## config.mk

```make
export PLATFORM = ihp-sg13g2
export DESIGN_NAME = vga_fb_write_arbiter
export DESIGN_NICKNAME = d
export VERILOG_FILES = /design/src/rtl/vga_fb_write_arbiter.sv
export SDC_FILE = /design/constraint.sdc
export NUM_CORES = 1
export LEC_CHECK = 0
export BUFFER_PORTS_ARGS = -buffer_cell sg13g2_buf_4
export CORE_MARGIN = 24
export CORE_UTILIZATION = 53
export CTS_CLUSTER_DIAMETER = 150
export CTS_CLUSTER_SIZE = 4
export DETAILED_ROUTE_END_ITERATION = 10
export GPL_ROUTABILITY_DRIVEN = 0
export PLACE_DENSITY = 0.85
export SLEW_MARGIN = 20
export SYNTH_ARGS = -nofsm -noshare
export SYNTH_HDL_FRONTEND = slang
export SYNTH_SLANG_ARGS = --single-unit
```

## constraint.sdc

```tcl
create_clock -name clk -period 3.3 [get_ports clk]
set_input_delay 0.66 -clock clk [delete_from_list [all_inputs] [get_ports clk]]
set_output_delay 0.66 -clock clk [all_outputs]
set_load 0.005 [all_outputs]
```

## src/rtl/vga_fb_write_arbiter.sv

```systemverilog
// ---------------------------------------------------------------------------
// vga_fb_write_arbiter
//
// Owns the single write port of the VGA frame buffer. NREQ pixel requesters
// share it through round-robin valid/ready arbitration. A built-in clear
// sequencer can take over the port and fill the whole HD x VD frame with one
// colour.
//
// Ports
//   clk            system clock
//   arst           asynchronous reset, active-high
//   req_valid_i    per-requester pixel write pending
//   req_ready_o    one-hot grant (combinational); transfer on valid & ready
//   req_x_i        packed x coordinates, requester n at [n*ADDR_BITS +: ADDR_BITS]
//   req_y_i        packed y coordinates, same packing
//   req_color_i    packed 2-bit colour codes, requester n at [n*2 +: 2]
//   clear_i        start a full-frame clear
//   clear_color_i  fill colour, sampled together with clear_i
//   busy_o         clear sequence in progress
//   err_o          one-cycle pulse: an accepted request was outside the frame
//   we_o           frame-buffer write enable
//   addr_x_o       frame-buffer x address
//   addr_y_o       frame-buffer y address
//   color_o        frame-buffer colour code
// ---------------------------------------------------------------------------
module vga_fb_write_arbiter #(
    parameter int NREQ      = 2,
    parameter int HD        = 1280,
    parameter int VD        = 1024,
    parameter int ADDR_BITS = 11
) (
    input  logic                      clk,
    input  logic                      arst,
    input  logic [NREQ-1:0]           req_valid_i,
    output logic [NREQ-1:0]           req_ready_o,
    input  logic [NREQ*ADDR_BITS-1:0] req_x_i,
    input  logic [NREQ*ADDR_BITS-1:0] req_y_i,
    input  logic [NREQ*2-1:0]         req_color_i,
    input  logic                      clear_i,
    input  logic [1:0]                clear_color_i,
    output logic                      busy_o,
    output logic                      err_o,
    output logic                      we_o,
    output logic [ADDR_BITS-1:0]      addr_x_o,
    output logic [ADDR_BITS-1:0]      addr_y_o,
    output logic [1:0]                color_o
);

    localparam int PTR_W = (NREQ > 1) ? $clog2(NREQ) : 1;
    localparam logic [ADDR_BITS-1:0] X_LAST = ADDR_BITS'(HD - 1);
    localparam logic [ADDR_BITS-1:0] Y_LAST = ADDR_BITS'(VD - 1);

    typedef enum logic {
        SERVE = 1'b0,
        CLEAR = 1'b1
    } state_t;

    state_t               state_q;
    logic [PTR_W-1:0]     ptr_q;
    logic                 busy_q;
    logic                 err_p1;
    logic                 vld_p1;
    logic [ADDR_BITS-1:0] addr_x_p1;
    logic [ADDR_BITS-1:0] addr_y_p1;
    logic [1:0]           color_p1;

    // Round-robin successor of requester n.
    function automatic logic [PTR_W-1:0] ptr_after(input logic [PTR_W-1:0] n);
        if (int'(n) >= NREQ - 1)
            return '0;
        else
            return n + 1'b1;
    endfunction

    // True when the coordinate lies inside the visible frame.
    function automatic logic in_frame(input logic [ADDR_BITS-1:0] x,
                                      input logic [ADDR_BITS-1:0] y);
        return (x <= X_LAST) && (y <= Y_LAST);
    endfunction

    // ---------------------------------------------------------------
    // Stage 0: combinational arbitration and request selection
    // ---------------------------------------------------------------
    logic [NREQ-1:0]      gnt;
    logic [PTR_W-1:0]     gnt_idx;
    logic                 gnt_any;
    int                   idx;

    always_comb begin
        gnt     = '0;
        gnt_idx = '0;
        gnt_any = 1'b0;
        idx     = 0;
        // A clear request (or reset) suppresses every grant in this cycle,
        // so the clear always wins over simultaneous pixel requests.
        if (state_q == SERVE && !clear_i && !arst) begin
            for (int k = 0; k < NREQ; k++) begin
                idx = int'(ptr_q) + k;
                if (idx >= NREQ)
                    idx = idx - NREQ;
                if (!gnt_any && req_valid_i[idx]) begin
                    gnt_any = 1'b1;
                    gnt_idx = PTR_W'(idx);
                end
            end
            gnt[gnt_idx] = gnt_any;
        end
    end

    assign req_ready_o = gnt;

    logic [ADDR_BITS-1:0] sel_x;
    logic [ADDR_BITS-1:0] sel_y;
    logic [1:0]           sel_color;

    assign sel_x     = req_x_i[gnt_idx*ADDR_BITS +: ADDR_BITS];
    assign sel_y     = req_y_i[gnt_idx*ADDR_BITS +: ADDR_BITS];
    assign sel_color = req_color_i[gnt_idx*2 +: 2];

    // ---------------------------------------------------------------
    // Stage 1: registered frame-buffer write port and FSM
    // ---------------------------------------------------------------
    // During CLEAR the output address registers double as the x/y clear
    // counters: the pixel being presented is the counter value, and the
    // colour register keeps the latched fill colour for the whole frame.
    always_ff @(posedge clk or posedge arst) begin
        if (arst) begin
            state_q   <= SERVE;
            ptr_q     <= '0;
            busy_q    <= 1'b0;
            err_p1    <= 1'b0;
            vld_p1    <= 1'b0;
            addr_x_p1 <= '0;
            addr_y_p1 <= '0;
            color_p1  <= '0;
        end else begin
            vld_p1 <= 1'b0;
            err_p1 <= 1'b0;
            case (state_q)
                SERVE: begin
                    busy_q <= 1'b0;
                    if (clear_i) begin
                        // First clear pixel is presented together with busy.
                        state_q   <= CLEAR;
                        busy_q    <= 1'b1;
                        vld_p1    <= 1'b1;
                        addr_x_p1 <= '0;
                        addr_y_p1 <= '0;
                        color_p1  <= clear_color_i;
                    end else if (gnt_any) begin
                        ptr_q <= ptr_after(gnt_idx);
                        if (in_frame(sel_x, sel_y)) begin
                            vld_p1    <= 1'b1;
                            addr_x_p1 <= sel_x;
                            addr_y_p1 <= sel_y;
                            color_p1  <= sel_color;
                        end else begin
                            // Swallow the request; addresses stay untouched.
                            err_p1 <= 1'b1;
                        end
                    end
                end
                CLEAR: begin
                    if (addr_x_p1 == X_LAST && addr_y_p1 == Y_LAST) begin
                        // Last pixel is on the port now; hand back to SERVE.
                        state_q <= SERVE;
                        busy_q  <= 1'b0;
                    end else if (addr_x_p1 == X_LAST) begin
                        vld_p1    <= 1'b1;
                        addr_x_p1 <= '0;
                        addr_y_p1 <= addr_y_p1 + 1'b1;
                    end else begin
                        vld_p1    <= 1'b1;
                        addr_x_p1 <= addr_x_p1 + 1'b1;
                    end
                end
                default: state_q <= SERVE;
            endcase
        end
    end

    assign we_o     = vld_p1;
    assign err_o    = err_p1;
    assign busy_o   = busy_q;
    assign addr_x_o = addr_x_p1;
    assign addr_y_o = addr_y_p1;
    assign color_o  = color_p1;

endmodule

```

==> run summary, run 1 <==
Final Instance Area: 4970 µm²
Multi-input gate area: 1980 µm²
Max-cap violations: 0
clock skew: 0.00348 ns
Synth warnings: 1
TritonRoute pass-1 iters: 4
CP Launch Type: input pin
number of CTS-inserted buffers: 9
Post-Syn Area per Cell: 14.6 µm²
Reg-to-Reg Start: addr_x_o[1]$_DFFE_PP0P_
r2r setup slk: 1.41 ns
Sink Count: 29
final net count: 403
count leader, synth: dfrbpq_1
starting density of the core: 55.1%
syn_nets: 300
Longest Clk Path Bufs: 2
worst-skew pair later-pin latency: 0.22 ns
I/O Buffers: 83
pin count of the biggest net entering global routing: 9
Worst Max-Slew Pin Slew: 0.452 ns
Seq. cell area: 1420 µm²
Pins Over Slew Limit: 0
crit path buf inv count: 3
critical path type: input pin to primary output
Arrival @ worst endpoint: 1.52 ns
IO Count: 84
PD cells: 184 nW/µm²
die area: 16,900 µm²
CTS clk-pin slew, worst paths: 0.04 ns
share of cells above drive strength 1: 26.6%
Tapcells: 0
capture point of the worst reg-to-reg path: addr_x_o[5]$_DFFE_PP0P_
worst min-delay path class: register to register
Max Clk Rate: 0.459 GHz
largest cells by area after synthesis: dfrbpq_1, o21ai_1, a221oi_1, nand2_1, nor2_1
WL/cell: 27.2 µm
root buf cell: buf_4
post-CTS setup buffer count: 0
Final TNS setup: 0 ns
slowest library cell on the worst path: inv_1
vias per cell: 6.18
Core Rows: 21
Die Span Y: 130 µm
drt first-iter violations: 125
Critical Path Sink: req_ready_o[1]
TritonCTS clock tree: built
register area share after synthesis: 39.8%
Routed Antenna Nets: 0
Remaining DRCs: 0
period utilization: 66.0%
VDD IR max: 1.57 mV
CTS HTree Levels: 3
core area: 6480 µm²
GRT Overall Usage: 7.81%
initial antenna violation count: 0
cells after synthesis: 245
# diodes: 0
Die W: 130 µm
leakage: 131 nW
Final Hold Viols: 0
Synth Flop Type: dfrbpq_1
GRT overflow: 0
status: completed
Worst Path Max Fanout: 8
Synth area leader: dfrbpq_1
Top delay family on crit path: buffers and inverters
Final setup viols: 0
Final Routed Wirelength: 9500 µm
fin crit period: 2.18 ns
global-route wire length before repair: 15,000 µm
cts repair resizes: 0
Critical Path Start: clear_i
Yosys cell types: 28
Syn-to-layout area delta: 39.3%
pins over their fanout limit: 0
cts hold-fix bufs: 0
post-synth top area share: 39.8%
Yosys reg bits: 29
commonest cells in the netlist: dfrbpq_1, o21ai_1, nand2_1, nor2_1, nand3_1
Area after DPL: 4820 µm²
Post-DP HPWL: 7890 µm
Worst EP required: 2.64 ns
number of global-route vias before repair: 2,232
Pwr Total: 0.914 mW
layout filler cell count: 303
worst-case reg-to-reg path depth: 7
total number of vias: 2,156
Critical Path, Cell by Cell: buf_4 -> nor3_2 -> nand3b_1 -> inv_1 -> buf_4
CP peak stage delay: 0.26 ns
RSZ-0062 raised after global routing: false
mapped cell area: 3570 µm²
CP Capture Type: primary output
Crit path top cell by count: buf_4
CP Depth: 5
Rel. slew slack: 82.0%
[layout by cell type, fill, tap and decap left out, drive strengths merged, types with 3 or more instances in the layout]
cell type	instances
and3	14
a221oi	13
or2	3
nor2	25
nor2b	7
nor4	3
nand3	16
dfrbpq	29
mux2	8
a21o	5
buf	115
nand2b	4
nand2	25
o21ai	26
inv	12
a22oi	5
nand4	8
or4	6
a21oi	10
and2	5
[through the flow]
step           std cells  hold slack, ns  utilization (%)  setup slack (ns)
2_1_floorplan        245           0.270                -              1.29
3_3_place_gp         337           0.278             74.5              1.07
3_5_place_dp         337           0.281             74.5              1.01
4_1_cts              349           0.291             76.7              1.14
5_1_grt              349           0.322             76.7              1.02
6_report             349           0.289             76.7              1.12
[worst reg2reg max path, stage by stage, from the launching register on]
cell      delay (ns)
dfrbpq_1        0.25
nand4_1         0.26
or4_1           0.31
or2_1           0.15
a221oi_1        0.38
buf_1           0.25
o21ai_1         0.10
o21ai_1         0.05
[flip-flops by register name, indices dropped and copies added (netlist names)]
register,flops
state_q,1
we_o,1
addr_y_o,11
addr_x_o,11
err_o,1
color_o,2
busy_o,1
ptr_q,1
[worst min-delay path by stage]
stage | startpoint | end | cells after the start
after floorplan | color_o[0]$_DFFE_PP0P_ | color_o[0]$_DFFE_PP0P_ | 2
after global placement | color_o[1]$_DFFE_PP0P_ | color_o[1]$_DFFE_PP0P_ | 2
after detailed placement | color_o[1]$_DFFE_PP0P_ | color_o[1]$_DFFE_PP0P_ | 2
after CTS | color_o[1]$_DFFE_PP0P_ | color_o[1]$_DFFE_PP0P_ | 2
after global routing | color_o[1]$_DFFE_PP0P_ | color_o[1]$_DFFE_PP0P_ | 2
final | color_o[0]$_DFFE_PP0P_ | color_o[0]$_DFFE_PP0P_ | 2
[layout make-up]
type                       count  share of cell area, %
clock inverter                 3                  0.329
timing repair buffer         106                   27.6
sequential                    29                   28.6
inverter                       9                  0.986
multi-input combinational    193                   39.9
clock buffer                   9                   2.63
[where the power goes]
group / internal (mW) / switching (mW)
logic: 0.105 / 0.0615
registers: 0.522 / 0.0387
clock network: 0.102 / 0.0847
[layer usage]
layer   wire, µm  share of wire, %  track usage (%)
Metal2      4910                52             19.7
Metal3      4350                46             12.4
Metal4       240               2.5                0
Metal5         0                 0                0
[logic make-up after synthesis]
logic type / Yosys count / synth area share, %
simple gates: 122 / 32.1
buf+inv: 23 / 4.63
xor+xnor: 4 / 1.63
flops: 29 / 39.8
mux: 8 / 4.07
compound gates: 59 / 17.7
Power figures use the tool's default switching activity.
==> inputs of run 2 (changes only) <==
--- a/config.mk
+++ b/config.mk
@@ -5,14 +5,15 @@
 export SDC_FILE = /design/constraint.sdc
 export NUM_CORES = 1
 export LEC_CHECK = 0
+export ABC_AREA = 1
 export BUFFER_PORTS_ARGS = -buffer_cell sg13g2_buf_4
 export CORE_MARGIN = 24
-export CORE_UTILIZATION = 53
+export CORE_UTILIZATION = 47
 export CTS_CLUSTER_DIAMETER = 150
 export CTS_CLUSTER_SIZE = 4
 export DETAILED_ROUTE_END_ITERATION = 10
 export GPL_ROUTABILITY_DRIVEN = 0
-export PLACE_DENSITY = 0.85
+export PLACE_DENSITY = 0.79
 export SLEW_MARGIN = 20
 export SYNTH_ARGS = -nofsm -noshare
 export SYNTH_HDL_FRONTEND = slang
==> constraint.sdc (replaced) <==
create_clock -name clk -period 2 [get_ports clk]
set_input_delay 0.4 -clock clk [delete_from_list [all_inputs] [get_ports clk]]
set_output_delay 0.4 -clock clk [all_outputs]
set_load 0.005 [all_outputs]
==> run summary, run 2 <==
Final setup viols: 0 (unchanged)
Core Rows: 22 (+4.8%)
Longest Clk Path Bufs: 2 (unchanged)
CP Depth: 11 (+6)
cells after synthesis: 305 (+24%)
Remaining DRCs: 0 (unchanged)
Rel. slew slack: 87.4% (+5.4 points)
root buf cell: buf_4
Synth area leader: dfrbpq_1
post-synthesis compound-gate area fraction: 8.82% (-8.9 points)
final core utilization: 69.7% (-7.0 points)
GRT overflow: 0 (unchanged)
CTS HTree Levels: 3 (unchanged)
Max-cap violations: 0 (unchanged)
hold depth: 2 (unchanged)
leakage: 172 nW (+31%)
Area after DPL: 4980 µm² (+3.2%)
RSZ-0062 raised after global routing: false
Routed Antenna Nets: 0 (unchanged)
Post-Syn Area per Cell: 12.2 µm² (-16%)
Sink Count: 29 (unchanged)
post-synthesis xor/xnor area fraction: 0.390% (-1.2 points)
largest family of logic cells by synthesized area: simple AND/OR/NAND/NOR gates
GRT Overall Usage: 7.22% (-0.59 points)
Critical Path Start: addr_x_o[0]$_DFFE_PP0P_
IO Count: 84 (unchanged)
PD cells: 227 nW/µm² (+24%)
core area: 7380 µm² (+14%)
Post-DP HPWL: 8360 µm (+5.9%)
commonest cells after routing, fill and taps aside: buf_4, nand2_1, nand3_1, inv_1, dfrbpq_1
worst min-delay path class: register to register
drt first-iter violations: 170 (+36%)
# diodes: 0 (unchanged)
slowest library cell on the worst path: dfrbpq_1
share of cells above drive strength 1: 28.0% (+1.3 points)
Final Routed Wirelength: 9940 µm (+4.6%)
global-route wire length before repair: 15,400 µm (+2.7%)
Pwr Total: 1.17 mW (+28%)
Worst EP required: 2.10 ns (-0.54 ns)
die area: 18,800 µm² (+11%)
Synth Flop Type: dfrbpq_1
post-synth top area share: 38.2% (-1.7 points)
Arrival @ worst endpoint: 1.92 ns (+0.40 ns)
VDD IR max: 8.46 mV (+440%)
pins over their fanout limit: 0 (unchanged)
Final TNS setup: 0 ns (unchanged)
Syn-to-layout area delta: 38.2%
CP Launch Type: register
period utilization: 91.0%
Top delay family on crit path: simple AND/OR/NAND/NOR gates
largest cells by area after synthesis: dfrbpq_1, nand2_1, nand3_1, o21ai_1, inv_1
Hold WS: 0.308 ns (+0.0193 ns)
Final Instance Area: 5150 µm² (+3.5%)
pin count of the biggest net entering global routing: 9 (unchanged)
Yosys cell types: 25 (-11%)
Critical Path, Cell by Cell: nand3_1 -> nor2_2 -> nand3_1 -> nor2b_2 -> nand2_2 -> inv_1 -> a21oi_2 -> nor2_2 -> buf_1 -> nand3_1 -> nand2_1
TritonCTS clock tree: built
count leader, synth: nand2_1
Multi-input gate area: 2030 µm² (+2.4%)
worst-case reg-to-reg path depth: 11 (+4)
fin crit period: 1.82 ns
status: completed
worst-skew pair later-pin latency: 0.22 ns (about the same)
syn_nets: 360 (+20%)
total number of vias: 2,318 (+7.5%)
Crit path top cell by count: nand3_1
CP peak stage delay: 0.28 ns (+0.02 ns)
WL/cell: 24.2 µm (-11%)
Tapcells: 0 (unchanged)
Final Hold Viols: 0 (unchanged)
mux cell area share after synthesis: 0% (-4.1 points)
CTS clk-pin slew, worst paths: 0.04 ns (about the same)
mapped cell area: 3720 µm² (+4.4%)
critical path type: register to register
vias per cell: 5.64 (-8.7%)
initial antenna violation count: 0 (unchanged)
hold path startpoint: addr_y_o[7]$_DFFE_PP0P_
crit path buf inv count: 2 (-1)
Pins Over Slew Limit: 0 (unchanged)
layout filler cell count: 405 (+34%)
most common cell after layout, fill and taps aside: buf_4
TritonRoute pass-1 iters: 5 (+1)
commonest cells in the netlist: nand2_1, nand3_1, dfrbpq_1, inv_1, o21ai_1
starting density of the core: 50.4% (-4.7 points)
Synth warnings: 1 (unchanged)
CP Capture Type: register
clock skew: 0.00311 ns (-0.000377 ns)
Worst Path Max Fanout: 8 (unchanged)
cts hold-fix bufs: 0 (unchanged)
Die Span Y: 137 µm (+5.4%)
number of CTS-inserted buffers: 9 (unchanged)
Worst Max-Slew Pin Slew: 0.316 ns (-0.136 ns)
Reg-to-Reg Start: addr_x_o[0]$_DFFE_PP0P_
Die W: 137 µm (+5.4%)
Seq. cell area: 1420 µm² (unchanged)
Simple-Gate Fraction of Synth Area: 45.3% (+13 points)
I/O Buffers: 83 (unchanged)
Max Clk Rate: 0.550 GHz
Yosys reg bits: 29 (unchanged)
final net count: 465 (+15%)
number of global-route vias before repair: 2,320 (+3.9%)
register area share after synthesis: 38.2% (-1.7 points)
[run 2: cell count changes in the layout (fill, tap and decap cells not counted), sizes merged, moves of 7 or more]
cell / before / now
nand2: 25 / 100
nand3: 16 / 53
inv: 12 / 31
mux2: 8 / 0
a221oi: 13 / 0
nor2: 25 / 16
nand4: 8 / 1
and3: 14 / 1
nand2b: 4 / 15
[run 2: path summary, 6_finish.rpt]
path                                            to  slack, ns
max in group asynchronous  addr_x_o[4]$_DFFE_PP0P_       1.07
max reg2reg                addr_x_o[6]$_DFFE_PP0P_       0.18
min                        addr_y_o[7]$_DFFE_PP0P_       0.31
max                        addr_x_o[6]$_DFFE_PP0P_       0.18
min in group asynchronous   color_o[1]$_DFFE_PP0P_       0.44
min reg2reg                addr_y_o[7]$_DFFE_PP0P_       0.31
[run 2: cell type report]
type | instances | area share (%)
Clock buffer | 9 | 2.54
Sequential cell | 29 | 27.6
Clock inverter | 3 | 0.317
Inverter | 28 | 3.00
Multi-Input combinational cell | 234 | 39.4
Timing Repair Buffer | 108 | 27.1
[run 2: cells by family after synthesis]
family                    count (synthesis)
buffers and inverters                    42
DFF                                      29
AOI/OAI and AO/OA                        35
xor gates and xnor gates                  1
and+or+nand+nor                         198
[run 2: tightest hold or removal path: cells and delay by family (launching register included)]
kind / cells / cell delay (ns)
DFF: 1 / 0.19
and+or+nand+nor: 2 / 0.09
[run 2: routing by layer]
layer | part of all wire, % | track usage [%] | vias to the layer above | wire [µm]
Metal1 | - | - | 1221 | -
Metal2 | 52 | 18.1 | 1029 | 5180
Metal3 | 45 | 11.5 | 68 | 4440
Metal4 | 3.2 | 0 | 0 | 316
Metal5 | 0 | 0 | - | 0
[run 2: repair_timing]
action / CTS / global route
setup endpoints to repair: 0 / 3
setup buffers: 0 / 3
gates resized for setup: 0 / 0
[run 2: power by group]
group          switching, mW  internal [mW]
Combinational         0.0400         0.0691
Sequential           0.00269          0.746
Clock                  0.143          0.169
[run 2: metrics by stage]
stage	worst slack (ns)	cells
3_5_place_dp	0.0849	396
6_report	0.181	411
5_1_grt	0.0114	411
2_1_floorplan	0.466	305
3_3_place_gp	0.177	396
4_1_cts	0.205	408
==> inputs of run 3 (changes only) <==
--- a/config.mk
+++ b/config.mk
@@ -8,12 +8,12 @@
 export ABC_AREA = 1
 export BUFFER_PORTS_ARGS = -buffer_cell sg13g2_buf_4
 export CORE_MARGIN = 24
-export CORE_UTILIZATION = 47
+export CORE_UTILIZATION = 53
 export CTS_CLUSTER_DIAMETER = 150
 export CTS_CLUSTER_SIZE = 4
 export DETAILED_ROUTE_END_ITERATION = 10
 export GPL_ROUTABILITY_DRIVEN = 0
-export PLACE_DENSITY = 0.79
+export PLACE_DENSITY = 0.84
 export SLEW_MARGIN = 20
 export SYNTH_ARGS = -nofsm -noshare
 export SYNTH_HDL_FRONTEND = slang
==> constraint.sdc (replaced) <==
create_clock -name clk -period 2.3 [get_ports clk]
set_input_delay 0.46 -clock clk [delete_from_list [all_inputs] [get_ports clk]]
set_output_delay 0.46 -clock clk [all_outputs]
set_load 0.005 [all_outputs]
==> run summary, run 3 (synthesis results as in run 2) <==
Die W: 132 µm (-3.8%)
commonest cells after routing, fill and taps aside: buf_4, nand2_1, nand3_1, inv_1, dfrbpq_1
pins over their fanout limit: 0 (unchanged)
GR Util Metal4: 0.237% (+0.24 points)
worst min-delay path class: register to register
cts repair resizes: 0 (unchanged)
total number of vias: 2,336 (+0.78%)
Top delay family on crit path: simple AND/OR/NAND/NOR gates
Pins Over Slew Limit: 0 (unchanged)
layout filler cell count: 335 (-17%)
Metal2 usage: 20.9% (+2.8 points)
WL/cell: 24.4 µm (+1.1%)
core area: 6630 µm² (-10%)
Core Rows: 21 (-4.5%)
WL Metal3: 4220 µm (-5.0%)
GRT overflow: 0 (unchanged)
vias per cell: 5.74 (+1.8%)
clock skew: 0.00364 ns (+0.000533 ns)
Multi-input gate area: 2030 µm² (unchanged)
slowest library cell on the worst path: o21ai_1
pin count of the biggest net entering global routing: 9 (unchanged)
Worst Max-Slew Pin Slew: 0.252 ns (-0.0641 ns)
CP Launch Type: input pin
period utilization: 84.1%
root buf cell: buf_4
TritonRoute pass-1 iters: 4 (-1)
Routed Antenna Nets: 0 (unchanged)
Final setup viols: 0 (unchanged)
Die Span Y: 132 µm (-3.8%)
Max Clk Rate: 0.517 GHz
most common cell after layout, fill and taps aside: buf_4
Max-cap violations: 0 (unchanged)
CTS HTree Levels: 3 (unchanged)
VDD IR max: 3.17 mV (-63%)
Sink Count: 29 (unchanged)
IO Count: 84 (unchanged)
Longest Clk Path Bufs: 2 (unchanged)
status: completed
final core utilization: 77.1% (+7.4 points)
Critical Path, Cell by Cell: buf_4 -> inv_1 -> a21oi_1 -> nand2_1 -> buf_1 -> nand2b_1 -> nand2_1 -> nand2_1 -> nand2_1 -> nand3_1 -> nand2_2 -> o21ai_1 -> buf_1 -> nand2_1 -> nand2_1
share of cells above drive strength 1: 28.0% (+0.029 points)
fin crit period: 1.93 ns
Crit path top cell by count: nand2_1
GRT Overall Usage: 8.00% (+0.78 points)
CP peak stage delay: 0.24 ns (-0.04 ns)
CTS clk-pin slew, worst paths: 0.04 ns (about the same)
Rel. slew slack: 89.9% (+2.6 points)
CP Capture Type: register
Worst EP required: 2.40 ns (+0.30 ns)
wl on Metal2: 5350 µm (+3.2%)
post-CTS setup buffer count: 0 (unchanged)
Global Route Metal3 Usage: 12.0% (+0.47 points)
Tapcells: 0 (unchanged)
starting density of the core: 56.2% (+5.7 points)
Syn-to-layout area delta: 37.2%
initial antenna violation count: 0 (unchanged)
critical path type: input pin to register
I/O Buffers: 83 (unchanged)
# diodes: 0 (unchanged)
GR peak layer: Metal2
cts hold-fix bufs: 0 (unchanged)
Final Routed Wirelength: 9950 µm (+0.10%)
RSZ-0062 raised after global routing: false
Final Hold Viols: 0 (unchanged)
Remaining DRCs: 0 (unchanged)
PD cells: 199 nW/µm² (-12%)
TritonCTS clock tree: built
number of global-route vias before repair: 2,362 (+1.8%)
routed wl Metal4: 359 µm (+14%)
global-route wire length before repair: 15,600 µm (+1.2%)
Worst Path Max Fanout: 8 (unchanged)
die area: 17,400 µm² (-7.4%)
Final TNS setup: 0 ns (unchanged)
final net count: 461 (-0.86%)
Post-DP HPWL: 8180 µm (-2.1%)
drt first-iter violations: 142 (-16%)
Arrival @ worst endpoint: 2.03 ns (+0.11 ns)
leakage: 130 nW (-24%)
number of CTS-inserted buffers: 9 (unchanged)
Seq. cell area: 1420 µm² (unchanged)
crit path buf inv count: 4 (+2)
worst-skew pair later-pin latency: 0.22 ns (about the same)
==> run 3: layout make-up <==
class / count / area share [%]
Multi-Input combinational cell: 234 / 39.7
Inverter: 28 / 3.02
Sequential cell: 29 / 27.8
Timing Repair Buffer: 104 / 26.6
Clock buffer: 9 / 2.56
Clock inverter: 3 / 0.320
==> run 3: final timing paths <==
| path | startpoint | to | slack (ns) | depth (start not counted) |
|---|---|---|---|---|
| min in group asynchronous | arst | ptr_q$_DFFE_PP0P_ | 0.53 | 2 |
| max in group asynchronous | arst | addr_y_o[7]$_DFFE_PP0P_ | 1.23 | 4 |
| min | addr_y_o[3]$_DFFE_PP0P_ | addr_y_o[3]$_DFFE_PP0P_ | 0.31 | 2 |
| max | req_valid_i[1] | addr_y_o[7]$_DFFE_PP0P_ | 0.37 | 15 |
| min reg2reg | addr_y_o[3]$_DFFE_PP0P_ | addr_y_o[3]$_DFFE_PP0P_ | 0.31 | 2 |
| max reg2reg | addr_y_o[1]$_DFFE_PP0P_ | addr_x_o[10]$_DFFE_PP0P_ | 0.41 | 12 |
==> run 3: where the power goes <==
| group | internal, mW | total, mW | switching, mW |
|---|---|---|---|
| Sequential | 0.649 | 0.651 | 0.00240 |
| Clock | 0.147 | 0.269 | 0.123 |
| Combinational | 0.0601 | 0.0962 | 0.0360 |
| Total | 0.855 | 1.02 | 0.161 |
==> run 3: metal layers <==
metal	share of wire, %	vias to the layer above
Metal1	-	1215
Metal5	0.22	-
Metal2	54	1041
Metal4	3.6	6
Metal3	42	74
==> run 3: stage by stage <==
step / cells / setup WS [ns] / hold slack, ns / instance area, µm² / power [mW]
after floorplan: 305 / 0.706 / 0.284 / 3720 / 0.687
after global routing: 407 / 0.189 / 0.327 / 5110 / 1.05
after detailed placement: 395 / 0.211 / 0.303 / 4960 / 0.752
final: 407 / 0.366 / 0.312 / 5110 / 1.02
after CTS: 407 / 0.419 / 0.316 / 5110 / 1.02
after global placement: 395 / 0.274 / 0.292 / 4960 / 0.751
==> run 3: tightest hold or removal path, delay by kind of cell (launching register included) <==
| kind | cells | cell delay, ns |
|---|---|---|
| flops | 1 | 0.19 |
| simple gates | 2 | 0.09 |
